File: config.mk
export PLATFORM = ihp-sg13g2
export DESIGN_NAME = vga_frame_sequencer
export DESIGN_NICKNAME = d
export VERILOG_FILES = /design/src/rtl/vga_pkg.sv /design/src/rtl/vga_pattern_gen.sv /design/src/rtl/vga_frame_sequencer.sv
export SDC_FILE = /design/constraint.sdc
export NUM_CORES = 1
export LEC_CHECK = 0
export BUFFER_PORTS_ARGS = -buffer_cell sg13g2_buf_2
export CORE_MARGIN = 20
export CORE_UTILIZATION = 52
export DETAILED_ROUTE_END_ITERATION = 8
export GPL_TIMING_DRIVEN = 0
export PLACE_DENSITY_LB_ADDON = 0.25
export SETUP_SLACK_MARGIN = 0.1
export SLEW_MARGIN = 25
export SYNTH_ARGS = -nofsm -noshare
export SYNTH_HDL_FRONTEND = slang
export SYNTH_SLANG_ARGS = --single-unit
File: constraint.sdc
create_clock -name clk -period 1.7 [get_ports clk]
set_input_delay 0.085 -clock clk [delete_from_list [all_inputs] [get_ports clk]]
set_output_delay 0.085 -clock clk [all_outputs]
set_load 0.005 [all_outputs]
File: src/rtl/vga_pkg.sv
// Shared timing defaults, derived constants and payload types for the VGA frame sequencer.
`timescale 1ns/1ps
package vga_pkg;

  localparam int unsigned CNT_W = 10;

  localparam int unsigned CLK_DIV_DEF     = 4;
  localparam int unsigned H_SYNC_DEF      = 96;
  localparam int unsigned H_BP_DEF        = 48;
  localparam int unsigned H_ACTIVE_DEF    = 640;
  localparam int unsigned H_FP_DEF        = 16;
  localparam int unsigned V_SYNC_DEF      = 2;
  localparam int unsigned V_BP_DEF        = 33;
  localparam int unsigned V_ACTIVE_DEF    = 480;
  localparam int unsigned V_FP_DEF        = 10;
  localparam int unsigned AUTO_FRAMES_DEF = 60;

  localparam int unsigned H_TOTAL     = H_SYNC_DEF + H_BP_DEF + H_ACTIVE_DEF + H_FP_DEF;
  localparam int unsigned V_TOTAL     = V_SYNC_DEF + V_BP_DEF + V_ACTIVE_DEF + V_FP_DEF;
  localparam int unsigned H_ACT_START = H_SYNC_DEF + H_BP_DEF;
  localparam int unsigned V_ACT_START = V_SYNC_DEF + V_BP_DEF;

  typedef enum logic [1:0] {
    MODE_SOLID    = 2'd0,
    MODE_BARS     = 2'd1,
    MODE_CHECKER  = 2'd2,
    MODE_GRADIENT = 2'd3
  } mode_t;

  typedef struct packed {
    logic [3:0] r;
    logic [3:0] g;
    logic [3:0] b;
  } rgb_t;

endpackage

File: src/rtl/vga_pattern_gen.sv
// Combinational test-pattern generator: pixel position and mode to blanked, channel-masked colour.
`timescale 1ns/1ps
module vga_pattern_gen
  import vga_pkg::*;
(
  input  logic       active,
  input  logic [9:0] x,
  input  logic [3:0] y_blk,
  input  mode_t      mode,
  input  logic       sw1,
  input  logic       sw2,
  input  logic       sw3,
  output rgb_t       rgb_c
);

  rgb_t       raw_c;
  logic [2:0] bar_c;
  logic       chk_c;

  assign bar_c = 3'(x / 10'd80);
  assign chk_c = x[5] ^ y_blk[0];

  // Unmasked pattern for the current mode; y_blk carries y[8:5]
  always_comb begin
    raw_c = '0;
    case (mode)
      MODE_SOLID: begin
        raw_c = '1;
      end
      MODE_BARS: begin
        raw_c.r = {4{bar_c[2]}};
        raw_c.g = {4{bar_c[1]}};
        raw_c.b = {4{bar_c[0]}};
      end
      MODE_CHECKER: begin
        raw_c = {12{chk_c}};
      end
      MODE_GRADIENT: begin
        raw_c.r = x[9:6];
        raw_c.g = y_blk;
        raw_c.b = x[9:6] ^ y_blk;
      end
      default: raw_c = '0;
    endcase
  end

  always_comb begin
    rgb_c = '0;
    if (active) begin
      rgb_c.r = raw_c.r & {4{sw1}};
      rgb_c.g = raw_c.g & {4{sw2}};
      rgb_c.b = raw_c.b & {4{sw3}};
    end
  end

endmodule

File: src/rtl/vga_frame_sequencer.sv
// 640x480@60 VGA timing, button/auto mode sequencing and registered pin drivers on a pixel-enable tick.
`timescale 1ns/1ps
module vga_frame_sequencer
  import vga_pkg::*;
#(
  parameter int unsigned CLK_DIV     = CLK_DIV_DEF,
  parameter int unsigned H_SYNC      = H_SYNC_DEF,
  parameter int unsigned H_BP        = H_BP_DEF,
  parameter int unsigned H_ACTIVE    = H_ACTIVE_DEF,
  parameter int unsigned H_FP        = H_FP_DEF,
  parameter int unsigned V_SYNC      = V_SYNC_DEF,
  parameter int unsigned V_BP        = V_BP_DEF,
  parameter int unsigned V_ACTIVE    = V_ACTIVE_DEF,
  parameter int unsigned V_FP        = V_FP_DEF,
  parameter int unsigned AUTO_FRAMES = AUTO_FRAMES_DEF
) (
  input  logic       clk,
  input  logic       rst_n,
  input  logic       btn_next,
  input  logic       auto_en,
  input  logic       sw1,
  input  logic       sw2,
  input  logic       sw3,
  output logic       hsynq,
  output logic       vsynq,
  output logic [3:0] r,
  output logic [3:0] g,
  output logic [3:0] b,
  output logic [1:0] mode,
  output logic       frame_start
);

  localparam int unsigned DIV_W  = (CLK_DIV > 1) ? $clog2(CLK_DIV) : 1;
  localparam int unsigned AF_W   = (AUTO_FRAMES > 1) ? $clog2(AUTO_FRAMES) : 1;
  localparam int unsigned H_TOT  = H_SYNC + H_BP + H_ACTIVE + H_FP;
  localparam int unsigned V_TOT  = V_SYNC + V_BP + V_ACTIVE + V_FP;
  localparam int unsigned H_ACT0 = H_SYNC + H_BP;
  localparam int unsigned V_ACT0 = V_SYNC + V_BP;

  localparam logic [DIV_W-1:0] DIV_LAST   = DIV_W'(CLK_DIV - 1);
  localparam logic [AF_W-1:0]  AF_LAST    = AF_W'(AUTO_FRAMES - 1);
  localparam logic [CNT_W-1:0] H_LAST     = CNT_W'(H_TOT - 1);
  localparam logic [CNT_W-1:0] V_LAST     = CNT_W'(V_TOT - 1);
  localparam logic [CNT_W-1:0] H_SYNC_END = CNT_W'(H_SYNC);
  localparam logic [CNT_W-1:0] V_SYNC_END = CNT_W'(V_SYNC);
  localparam logic [CNT_W-1:0] H_ACT_LO   = CNT_W'(H_ACT0);
  localparam logic [CNT_W-1:0] H_ACT_HI   = CNT_W'(H_ACT0 + H_ACTIVE);
  localparam logic [CNT_W-1:0] V_ACT_LO   = CNT_W'(V_ACT0);
  localparam logic [CNT_W-1:0] V_ACT_HI   = CNT_W'(V_ACT0 + V_ACTIVE);

  localparam logic [1:0] ST_SOLID    = 2'd0;
  localparam logic [1:0] ST_BARS     = 2'd1;
  localparam logic [1:0] ST_CHECKER  = 2'd2;
  localparam logic [1:0] ST_GRADIENT = 2'd3;

  logic [DIV_W-1:0] div_q;
  logic             tick_c;
  logic [CNT_W-1:0] h_q;
  logic [CNT_W-1:0] v_q;
  logic             frame_tick_c;
  logic             btn_s1;
  logic             btn_s2;
  logic             btn_s3;
  logic             btn_edge_c;
  logic             pending_q;
  logic [AF_W-1:0]  frame_cnt_q;
  logic             auto_hit_c;
  logic             advance_c;
  logic [1:0]       state_q;
  logic [1:0]       state_nxt_c;
  logic             active_c;
  logic [9:0]       x_c;
  logic [3:0]       y_blk_c;
  rgb_t             rgb_c;

  // Pixel-enable divider
  always_ff @(posedge clk or negedge rst_n) begin
    if (!rst_n) begin
      div_q <= '0;
    end else if (tick_c) begin
      div_q <= '0;
    end else begin
      div_q <= div_q + DIV_W'(1);
    end
  end

  assign tick_c       = (div_q == DIV_LAST);
  assign frame_tick_c = tick_c && (h_q == '0) && (v_q == '0);

  always_ff @(posedge clk or negedge rst_n) begin
    if (!rst_n) begin
      h_q <= '0;
      v_q <= '0;
    end else if (tick_c) begin
      if (h_q == H_LAST) begin
        h_q <= '0;
        v_q <= (v_q == V_LAST) ? '0 : v_q + CNT_W'(1);
      end else begin
        h_q <= h_q + CNT_W'(1);
      end
    end
  end

  // Button: two-flop synchronizer, third flop for rising-edge detection
  always_ff @(posedge clk or negedge rst_n) begin
    if (!rst_n) begin
      btn_s1 <= 1'b0;
      btn_s2 <= 1'b0;
      btn_s3 <= 1'b0;
    end else begin
      btn_s1 <= btn_next;
      btn_s2 <= btn_s1;
      btn_s3 <= btn_s2;
    end
  end

  assign btn_edge_c = btn_s2 & ~btn_s3;

  // A press landing on the frame tick survives the clear and is served next frame
  always_ff @(posedge clk or negedge rst_n) begin
    if (!rst_n) begin
      pending_q <= 1'b0;
    end else if (frame_tick_c) begin
      pending_q <= btn_edge_c;
    end else if (btn_edge_c) begin
      pending_q <= 1'b1;
    end
  end

  always_ff @(posedge clk or negedge rst_n) begin
    if (!rst_n) begin
      frame_cnt_q <= '0;
    end else if (frame_tick_c) begin
      if (!auto_en || (frame_cnt_q == AF_LAST)) begin
        frame_cnt_q <= '0;
      end else begin
        frame_cnt_q <= frame_cnt_q + AF_W'(1);
      end
    end
  end

  assign auto_hit_c = auto_en && (frame_cnt_q == AF_LAST);
  assign advance_c  = frame_tick_c && (pending_q || auto_hit_c);

  // Mode FSM state register
  always_ff @(posedge clk or negedge rst_n) begin
    if (!rst_n) begin
      state_q <= ST_SOLID;
    end else begin
      state_q <= state_nxt_c;
    end
  end

  always_comb begin
    state_nxt_c = state_q;
    if (advance_c) begin
      case (state_q)
        ST_SOLID:    state_nxt_c = ST_BARS;
        ST_BARS:     state_nxt_c = ST_CHECKER;
        ST_CHECKER:  state_nxt_c = ST_GRADIENT;
        ST_GRADIENT: state_nxt_c = ST_SOLID;
        default:     state_nxt_c = ST_SOLID;
      endcase
    end
  end

  assign mode = state_q;

  assign active_c = (h_q >= H_ACT_LO) && (h_q < H_ACT_HI) &&
                    (v_q >= V_ACT_LO) && (v_q < V_ACT_HI);
  assign x_c      = 10'(h_q - H_ACT_LO);
  assign y_blk_c  = 4'((v_q - V_ACT_LO) >> 5);

  vga_pattern_gen u_pattern (
    .active (active_c),
    .x      (x_c),
    .y_blk  (y_blk_c),
    .mode   (mode_t'(state_q)),
    .sw1    (sw1),
    .sw2    (sw2),
    .sw3    (sw3),
    .rgb_c  (rgb_c)
  );

  // Pin registers load from the pre-increment position on each tick
  always_ff @(posedge clk or negedge rst_n) begin
    if (!rst_n) begin
      hsynq       <= 1'b1;
      vsynq       <= 1'b1;
      r           <= '0;
      g           <= '0;
      b           <= '0;
      frame_start <= 1'b0;
    end else begin
      frame_start <= frame_tick_c;
      if (tick_c) begin
        hsynq <= (h_q >= H_SYNC_END);
        vsynq <= (v_q >= V_SYNC_END);
        r     <= rgb_c.r;
        g     <= rgb_c.g;
        b     <= rgb_c.b;
      end
    end
  end

endmodule
Word level (Yosys, flattened, before mapping)

Index checks and enable logic that the tools add are counted.
W data, S select, Z words.

Register bits after elaboration: 49
Memories kept: 0
Latch bits: 0
Memory bits (read-only): 0
Input bits: 7
Bits in writable memories: 0

Magnitude comparators: 6
Reduce and logical (&&, ||, !) cells: 15
Equal/unequal tests: 7
Add/subtract/negate cells: 6
Bitwise operators: 7
Shift-type cells: 0
Multiplexer cells: 9
$mul: 0
Div/mod/pow operators: 1

Operator list:

| operator                | count |
|---|---|
| $pmux W12 S4            | 1 |
| $add A10 B1 Y10 const B | 2 |
| $eq A10 B10 Y1 const B  | 2 |
| $logic_not A10 Y1       | 2 |
| $lt A10 B10 Y1 const B  | 2 |
| $mux W10                | 2 |
| $and A4 B4 Y4           | 3 |
| $mux W12                | 1 |
| $div A10 B7 Y10 const B | 1 |
| $ge A10 B2 Y1 const B   | 1 |
| $ge A10 B6 Y1 const B   | 1 |
| $ge A10 B7 Y1 const B   | 1 |
| $ge A10 B8 Y1 const B   | 1 |
| $sub A10 B8 Y10 const B | 1 |
| $sub A9 B6 Y9 const B   | 1 |
| $pmux W2 S4             | 1 |
| $logic_and A1 B1 Y1     | 7 |
| $add A6 B1 Y6 const B   | 1 |
| $eq A2 B2 Y1 const B    | 3 |
| $eq A6 B6 Y1 const B    | 1 |
| $mux W6                 | 1 |
| $xor A4 B4 Y4           | 1 |
| $add A2 B1 Y2 const B   | 1 |
| $eq A2 B1 Y1 const B    | 1 |
| other kinds (10)        | 12 |

Depth between registers and ports, before layout

Gate-level depths: netlist (run 1).

Word-level depth: 5
Depth in mapped cells: 9
Gate-level depth less buffers: 7

Cells and area by module

A second synthesis (run 1) with hierarchy kept.

Cell total of the unflattened synthesis: 313
Area total of the unflattened synthesis: 5227.2 um^2

Modules (own cells, without submodules):

| module              | times used | area an instance (um^2) | cells an instance |
|---|---|---|---|
| vga_frame_sequencer | 1          | 4428.9                  | 234 |
| vga_pattern_gen     | 1          | 798.3                   | 79 |

Worst setup path before layout (run 1)

No wires, ideal clock.

Path type: register to register
Start point: register div_q[0]
End point: register v_q[7]
Period minus slack after synthesis: 1.331 ns
Arrival: 1.207 ns
Data required time: 1.576 ns
Slack: 0.369 ns
Stages on the path, launching flop included: 9
Cells stage by stage: dfrbpq_1 and4_1 and4_1 buf_4 and2_1 buf_8 and4_1 nand3_1 xnor2_1

Cells in the longest elaborated chain, start to end: 2

Ends and longest elaborated chain:

| item                               | line                      | RTL |
|---|---|---|
| start, declared                    | vga_frame_sequencer.sv:56 | `logic [DIV_W-1:0] div_q;` |
| start signal, assigned             | vga_frame_sequencer.sv:83 | `div_q <= div_q + DIV_W'(1);` |
| $eq A2 B2 Y1                       | vga_frame_sequencer.sv:87 | `assign tick_c = (div_q == DIV_LAST);` |
| $reduce_and A2 Y1 (no source line) | --                        |  |
| end signal, assigned               | vga_frame_sequencer.sv:97 | `v_q <= (v_q == V_LAST) ? '0 : v_q + CNT_W'(1);` |
| end, declared                      | vga_frame_sequencer.sv:59 | `logic [CNT_W-1:0] v_q;` |

No other way between the ends.
A chain may end at the register's enable or synchronous reset.

Worst setup path in the final report (run 1)

Start point: register v_q[3]
End point: register g[3]

Cells in the longest elaborated chain, start to end: 5

Ends and longest elaborated chain:

| item                 | line                       | RTL |
|---|---|---|
| $sub A9 B6 Y9        | vga_frame_sequencer.sv:172 | `assign y_blk_c = 4'((v_q - V_ACT_LO) >> 5);` |
| $xor A1 B1 Y1        | vga_pattern_gen.sv:21      | `assign chk_c = x[5] ^ y_blk[0];` |
| $pmux W12 S4         | vga_pattern_gen.sv:26      | `case (mode)` |
| $and A4 B4 Y4        | vga_pattern_gen.sv:51      | `rgb_c.g = raw_c.g & {4{sw2}};` |
| $mux W12 *           | vga_pattern_gen.sv:49      | `if (active) begin` |
| end signal, assigned | vga_frame_sequencer.sv:200 | `g <= rgb_c.g;` |
| end, declared        | vga_frame_sequencer.sv:27  | `output logic [3:0] g,` |

Mark *: on every way between the ends. The rest lies on a longest branch, timed or not.

==> impl_metrics.toml, run 1 <==
[status]
status = "complete, no violations"

[global_route]
antenna_found_initial = 0
grt_max_degree = 9
grt_pass1_vias = 2408
grt_pass1_wl_um = 14100
track_usage = 0.0644
grt.overflow.total = 0

[timing]
worst_pin_slew_ps = 350
setup_viol = 0
min_period_over_period = 0.885
finalMaxSlewViolations = 0
tns_ps = 0
clock_skew_ps = 4.84
fin_crit_ps = 1500
hold-worst-slack_ps = 78.4
hold_viol_final = 0
relSlewSlack = 0.860
max_freq_mhz = 664
rsz0062_at_grt = "no"
drv_fanout = 0

[pwr]
pwr_density_cell_mw_per_mm2 = 360
vdd_drop_max_mv = 3.43
leakage_uw = 0.253

[yosys]
synth_top_area_frac = 0.471
syn_avg_cell_area_um2 = 15.9
netlist_instances = 320
syn_nets = 327
synthDistinctLibCells = 32
ys_seq_area_frac = 0.471
ys.flop_type = "dfrbpq_1"
synth_area_mm2 = 0.00510
ys_seq_elements = 49
yosys.area.top_type = "dfrbpq_1"
ys_top_cells_by_area = "dfrbpq_1, xnor2_1, nand2_1"
yosysWarnings = 1

[hold_path]
hold_class = "input pin to register"

[floorplanning]
fp.coreArea_mm2 = 0.00930
placementRows = 25
die_y_um = 139
io_pins = 24
start_util = 0.548
die_x_um = 139
die_area_mm2 = 0.0193
tapCellCount = 0

[placement]
placed_cells = 364
gp_congestion = 0.486
io_buffers = 23
hpwl_um = 6960

[setup_path]
r2r_cells = 8
cp_max_fo = 8
r2r_end = "g[3]"
critPathLaunch = "v_q[3]"
cp-end-kind = "register"
reg2reg_from = "v_q[3]"
crit_family = "simple AND/OR/NAND/NOR gates"
crit_path_top_delay_cell = "nor4_2"
crit_arrival_ps = 1610
ff2ff_setup_slack_ps = 200
crit_buf_inv = 2
start_kind = "register"
crit_path_frequent_cell = "nand3_1"
crit_end = "g[3]"
critical_path_depth = 8
crit_required_ps = 1810
path_cells = "buf_2 > buf_1 > nor3_2 > and2_1 > a21oi_1 > nor4_2 > nand3_1 > nand3_1"
crit_type = "register to register"
slowest_delay_ps = 220

[final_layout]
drive_above_1_share = 0.144
antennaDiodeCount = 0
instances_no_fill = 389
nFillCells = 487
fin_nets = 391
utilization = 0.616
multi_input_area_mm2 = 0.00245
syn2layout_area_growth_pct = 12.3
seq_area_mm2 = 0.00240

[routing]
drt-initial-drc-count = 153
wl_metal2_um = 4360
routed_wl_um = 8920
metal3WireLength_um = 4190
vias = 2459
viasPerCell = 6.32
drc_errors = 0
first_pass_iters = 4
wire_per_inst_um = 22.9
route.metal4.wl_um = 370
drt.antenna.violating_nets = 0

[run]
cap_viol_max_count = 0

[clock_network]
clock-root-buffer = "buf_4"
clk_latency_ps = 240
cts_buffers = 9
cts.htree.levels = 3
clockBufferDepth = 2
clock-sinks = 49
clk_pin_slew_ps = 50
cts_tree = "built"
## kinds of logic after synthesis
group	after synthesis	share of synthesized area
buf+inv	32	0.0516
mux	1	0.00356
xor+xnor	31	0.0882
compound gates	58	0.115
flops	49	0.471
simple gates	149	0.271
## power by group
group	total [uW]	internal [uW]	switching, uW
Sequential	1540	1540	5.45
Combinational	56.0	20.8	35.2
Clock	461	207	253
Total	2060	1770	294
## how the worst min path moves through the flow
stage / from / to / slack (ps) / cells past startpoint
floorplan: btn_next / btn_s1 / 120 / 0
global placement: btn_next / btn_s1 / 180 / 1
detailed placement: btn_next / btn_s1 / 180 / 1
CTS: sw3 / b[2] / 60 / 3
global route: sw3 / b[2] / 60 / 3
finish: sw3 / b[3] / 80 / 3
## metal layers
metal   vias to the layer above  global-route usage  part of all wire
Metal5                        -                   0                 0
Metal4                        0             0.00337             0.041
Metal3                       64               0.106              0.47
Metal2                     1114               0.154              0.49
Metal1                     1281                   -                 -
## placed cells by master, fill, tap and decap left out
master	count
dlygate4sd3_1	1
mux2_1	1
or4_1	1
nor4_2	5
buf_4	12
and2_1	11
nand2b_1	7
nor2b_1	5
o21ai_1	30
a221oi_1	7
a21o_1	4
and4_1	4
inv_1	23
nand2_2	1
nor3_2	2
buf_2	33
inv_2	1
nor3_1	15
nand3b_1	3
nor4_1	5
nand4_1	5
xnor2_1	22
nand2_1	38
a22oi_1	3
and3_1	2
or3_1	2
or2_1	3
dfrbpq_1	49
buf_8	2
nand3_1	19
a21oi_1	14
buf_1	29
nor2_1	21
xor2_1	9
## synth_stat cells, types with 4 or more instances
master,instances
nor3_1,16
nor4_1,5
nand3_1,19
a21o_1,4
inv_1,16
nor2_1,21
buf_1,7
nor2b_1,5
nand2b_1,7
dfrbpq_1,49
xor2_1,9
a221oi_1,7
and4_1,4
o21ai_1,30
nand4_1,5
nand2_1,39
xnor2_1,22
and2_1,11
a21oi_1,14
nor4_2,5
## worst min-delay path, delay by kind of cell
family	cells	cell delay, ps
compound gates	1	70
buf+inv	1	60
simple gates	1	70
## sequential cells by signal, summed over array words and instances, names as in the netlist, 2 cells and up
| signal | flops |
|---|---|
| b | 4 |
| div_q | 2 |
| frame_cnt_q | 6 |
| g | 4 |
| h_q | 10 |
| mode | 2 |
| r | 4 |
| v_q | 10 |
## stage by stage
stage	cell area (um2)	setup slack [ps]	power, uW
finish	5730	195	2060
global route	5730	105	2120
CTS	5650	105	2080
detailed placement	5460	83.7	1620
global placement	5310	288	1610
floorplan	5100	369	1590
## final cells by class
type / instances / share of cell area
multi-input combinational: 239 / 0.427
sequential: 49 / 0.419
timing repair buffer: 53 / 0.0782
buffer: 15 / 0.0295
clock buffer: 9 / 0.0228
inverter: 17 / 0.0165
clock inverter: 7 / 0.00665
## repair_timing
item | CTS | global route
gates resized for setup | 0 | 8
pin swaps | 2 | 6
hold buffers | 1 | 0
setup endpoints to repair | 3 | 17
endpoints found under the hold margin | 1 | 0
setup buffers | 1 | 7
Note: power is estimated with default switching activity, not from simulation.
==> inputs of run 2 (changes only) <==
- RECOVER_POWER: not set -> 100
==> run 2 against run 1 <==
Clock power barely moved. Fmax fell by 2.1%. Routed wire length fell by 0.94%. Total power barely moved. Sequential share of layout area rose by 0.35 points. Sequential cell count did not move. Highest routed layer unchanged. Cell count did not move. Critical endpoint is now frame_cnt_q[5]. Cell area fell by 0.82%. Core utilization fell by 0.51 points.
==> impl_metrics.toml, run 2 (synthesis results as in run 1) <==
[status]
status = "complete, no violations"

[setup_path]
r2r_cells = 10
start_kind = "register"
crit_required_ps = 1800
cp_max_fo = 8
critPathLaunch = "v_q[5]"
ff2ff_setup_slack_ps = 160
r2r_end = "frame_cnt_q[5]"
reg2reg_from = "v_q[5]"
cp-end-kind = "register"
crit_arrival_ps = 1640
crit_end = "frame_cnt_q[5]"
crit_type = "register to register"

[timing]
drv_fanout = 0
setup_viol = 0
fin_crit_ps = 1540
finalMaxSlewViolations = 0
tns_ps = 0
min_period_over_period = 0.905
max_freq_mhz = 650
hold_viol_final = 0
relSlewSlack = 0.860
clock_skew_ps = 4.42
worst_pin_slew_ps = 351
worst_slack_ps = 162
rsz0062_at_grt = "no"

[final_layout]
fin_nets = 391
layout_common_cells = "buf_1, dfrbpq_1, nand2_1, o21ai_1, inv_1"
design_area_mm2 = 0.00568
nFillCells = 506
reg_top3 = "h_q: 10 flops, v_q: 10 flops, frame_cnt_q: 6 flops"
instances_no_fill = 389
antennaDiodeCount = 0
syn2layout_area_growth_pct = 11.4
multi_input_area_mm2 = 0.00245
drive_above_1_share = 0.0848
seq_area_mm2 = 0.00240
layout.cells.most_common = "buf_1"

[clock_network]
clock-sinks = 49
clock-root-buffer = "buf_4"
clk_pin_slew_ps = 50
cts_buffers = 9
clk_latency_ps = 240
cts.htree.levels = 3
clockBufferDepth = 2
cts_tree = "built"

[pwr]
leakage_uw = 0.252
vdd_drop_max_mv = 3.42
pwr_density_cell_mw_per_mm2 = 363

[placement]
hpwl_um = 6960
gp_congestion = 0.486
placed_cells = 364
placed_area_mm2 = 0.00546
detailedPlace.worstSlack_ps = 83.7
io_buffers = 23

[routing]
metal3WireLength_um = 4140
drc_errors = 0
drt-initial-drc-count = 151
route.metal4.wl_um = 425
viasPerCell = 6.33
vias = 2461
wl_metal2_um = 4280
routed_wl_um = 8840
wire_per_inst_um = 22.7
first_pass_iters = 4
drt.antenna.violating_nets = 0

[floorplanning]
die_area_mm2 = 0.0193
placementRows = 25
die_x_um = 139
tapCellCount = 0
die_y_um = 139
fp.coreArea_mm2 = 0.00930
io_pins = 24
start_util = 0.548

[global_route]
antenna_found_initial = 0
grt.overflow.total = 0
grt_pass1_vias = 2408
grt_max_degree = 9
grt_pass1_wl_um = 14100
track_usage = 0.0644

[run]
cap_viol_max_count = 0

[hold_path]
hold_class = "input pin to register"
-- run 2: cell types whose count changed in the layout (fill, tap and decap cells not counted) --
cell / change
buf_2: -22
buf_4: -1
buf_1: +23
-- run 2: worst min path at each step --
stage / startpoint / endpoint / slack [ps] / cells past startpoint
floorplan: btn_next / btn_s1 / 120 / 0
global placement: btn_next / btn_s1 / 180 / 1
detailed placement: btn_next / btn_s1 / 180 / 1
CTS: sw3 / b[2] / 60 / 3
global route: sw3 / b[2] / 60 / 3
finish: sw3 / b[3] / 80 / 3
-- run 2: critical path, stage by stage, from the launching register on --
cell,delay (ps)
dfrbpq_1,180
buf_4,70
buf_1,150
nor4_2,170
nand4_1,160
or2_1,150
buf_1,150
inv_2,80
nand2_2,80
or4_1,170
o21ai_1,50
-- run 2: metal layers --
metal	part of all wire	track usage	up-vias
Metal1	-	-	1282
Metal2	0.48	0.154	1101
Metal3	0.47	0.106	78
Metal4	0.048	0.00337	0
Metal5	0	0	-
-- run 2: report_power, final --
part / internal (uW) / switching, uW
combinational: 20.0 / 35.2
clock: 207 / 254
sequential: 1540 / 5.33
total: 1770 / 295
-- run 2: area by class of cell --
cell class | count | share of cell area
multi-input cells | 239 | 0.431
clock buffers | 9 | 0.0230
clock inverters | 7 | 0.00671
plain buffers | 15 | 0.0278
repair buffers | 53 | 0.0725
flip-flops and latches | 49 | 0.423
inverters | 17 | 0.0166
-- run 2: repair_timing --
item | 4_1_cts | 5_1_grt
hold buffers | 1 | 0
endpoints found under the setup margin | 3 | 17
hold endpoints to repair | 1 | 0
pin swaps | 2 | 6
gates resized for setup | 0 | 8
setup buffers | 1 | 7
-- run 2: stage by stage --
step           total power, uW   util  hold WS, ps
2_1_floorplan             1590      -          117
3_3_place_gp              1610  0.571          176
4_1_cts                   2080  0.608         63.6
3_5_place_dp              1620  0.587          177
6_report                  2060  0.611         77.2
5_1_grt                   2120  0.611         64.6
==> inputs of run 3 (changes only) <==
==> constraint.sdc (replaced) <==
create_clock -name clk -period 1.7 [get_ports clk]
set_input_delay 0.34 -clock clk [delete_from_list [all_inputs] [get_ports clk]]
set_output_delay 0.34 -clock clk [all_outputs]
set_load 0.005 [all_outputs]
==> run 3 against run 2 <==
Sequential share of layout area is 0.12 points higher. Total power hardly changed. First-iteration DRC count shrank 4.0%. Combinational power shrank 2%. Fmax down 0.12%. Critical path depth did not move. Worst setup slack got worse by 1.8 ps. Largest cell class unchanged. Critical endpoint unchanged. Sequential cell count unchanged. Cell area fell by 0.29%. Sequential power is essentially flat.
==> impl_metrics.toml, run 3 (synthesis results as in run 1) <==
[floorplanning]
die_x_um = 139
tapCellCount = 0
die_area_mm2 = 0.0193
fp.coreArea_mm2 = 0.00930
start_util = 0.548
die_y_um = 139
io_pins = 24
placementRows = 25

[run]
cap_viol_max_count = 0

[routing]
metal3WireLength_um = 4150
vias = 2450
first_pass_iters = 4
viasPerCell = 6.31
routed_wl_um = 8870
wl_metal2_um = 4410
drt.antenna.violating_nets = 0
drt-initial-drc-count = 145
drc_errors = 0
wire_per_inst_um = 22.9
route.metal4.wl_um = 315

[final_layout]
layout.cells.most_common = "buf_1"
antennaDiodeCount = 0
drive_above_1_share = 0.0851
utilization = 0.609
fin_nets = 390
instances_no_fill = 388
layout_common_cells = "buf_1, dfrbpq_1, nand2_1, o21ai_1, inv_1"
syn2layout_area_growth_pct = 11.1
reg_top3 = "h_q: 10 flops, v_q: 10 flops, frame_cnt_q: 6 flops"

[placement]
gp_congestion = 0.486
hpwl_um = 6960
placed_cells = 364
io_buffers = 23

[setup_path]
r2r_end = "frame_cnt_q[5]"
r2r_cells = 10
cp_max_fo = 8
crit_type = "register to register"
ff2ff_setup_slack_ps = 160
critPathLaunch = "v_q[5]"
reg2reg_from = "v_q[5]"
crit_required_ps = 1800
crit_arrival_ps = 1640
start_kind = "register"
cp-end-kind = "register"

[hold_path]
hold_depth = 1
hold_end = "btn_s1"
hold_class = "input pin to register"
hp-start = "btn_next"

[timing]
rsz0062_at_grt = "no"
drv_fanout = 0
fin_crit_ps = 1540
relSlewSlack = 0.859
clock_skew_ps = 4.19
max_freq_mhz = 650
finalMaxSlewViolations = 0
hold_viol_final = 0
min_period_over_period = 0.906
setup_viol = 0
worst_pin_slew_ps = 354
tns_ps = 0

[global_route]
antenna_found_initial = 0
grt_pass1_vias = 2408
grt_max_degree = 9
grt_pass1_wl_um = 14100
track_usage = 0.0644
grt.overflow.total = 0

[clock_network]
cts_buffers = 9
cts_tree = "built"
clk_pin_slew_ps = 50
clockBufferDepth = 2
clock-sinks = 49
clock-root-buffer = "buf_4"
clk_latency_ps = 240
cts.htree.levels = 3

[status]
status = "complete, no violations"

[pwr]
vdd_drop_max_mv = 3.43
leakage_uw = 0.253
pwr_density_cell_mw_per_mm2 = 364
==> run 3: cell count changes in the layout (fill, tap and decap cells not counted), sizes merged <==
cell | previous run | this run
dlygate4sd3 | 1 | 0
==> run 3: repair_timing <==
action                                  4_1_cts  5_1_grt
endpoints found under the setup margin        3       17
hold buffers                                  0        0
pin swaps                                     2        6
setup buffers                                 1        7
gates resized for setup                       0        8
==> run 3: power by group <==
part           switching [uW]  total, uW  internal (uW)
combinational            35.3       54.1           18.8
clock                     254        461            207
sequential               5.35       1540           1540
total                     294       2060           1770
==> run 3: per-stage QoR <==
stage | power [uW] | worst slack, ps | area, um2 | hold WS, ps
after floorplan | 1590 | 369 | 5100 | 184
after CTS | 2080 | 105 | 5640 | 171
after global routing | 2120 | 53.9 | 5660 | 151
final | 2060 | 161 | 5660 | 188
after detailed placement | 1620 | 83.7 | 5460 | 184
after global placement | 1610 | 288 | 5310 | 184
==> run 3: worst max-delay path by stage <==
stage	endpoint	slack [ps]	cells past startpoint
2_1_floorplan	v_q[7]	370	8
3_3_place_gp	v_q[7]	290	8
3_5_place_dp	frame_cnt_q[4]	80	10
4_1_cts	v_q[7]	110	9
5_1_grt	frame_cnt_q[5]	50	10
6_report	frame_cnt_q[5]	160	10
==> run 3: per-layer routing <==
metal / track usage / part of all wire / vias to the layer above
Metal1: - / - / 1277
Metal2: 0.154 / 0.50 / 1114
Metal3: 0.106 / 0.47 / 59
Metal4: 0.00337 / 0.035 / 0
Metal5: 0 / 0 / -
==> run 3: final cells by class <==
class                   count  area (um2)
clock buffers               9         131
clock inverters             7        38.1
repair buffers             52         396
plain buffers              15         158
fillers                   507        3630
multi-input cells         239        2450
inverters                  17        94.3
flip-flops and latches     49        2400
==> run 3: critical path, stage by stage, from the launching register on <==
cell and delay (ps):
dfrbpq_1 180, buf_4 70, buf_1 150, nor4_2 170
nand4_1 160, or2_1 150, buf_1 150, inv_2 80
nand2_2 80, or4_1 170, o21ai_1 50
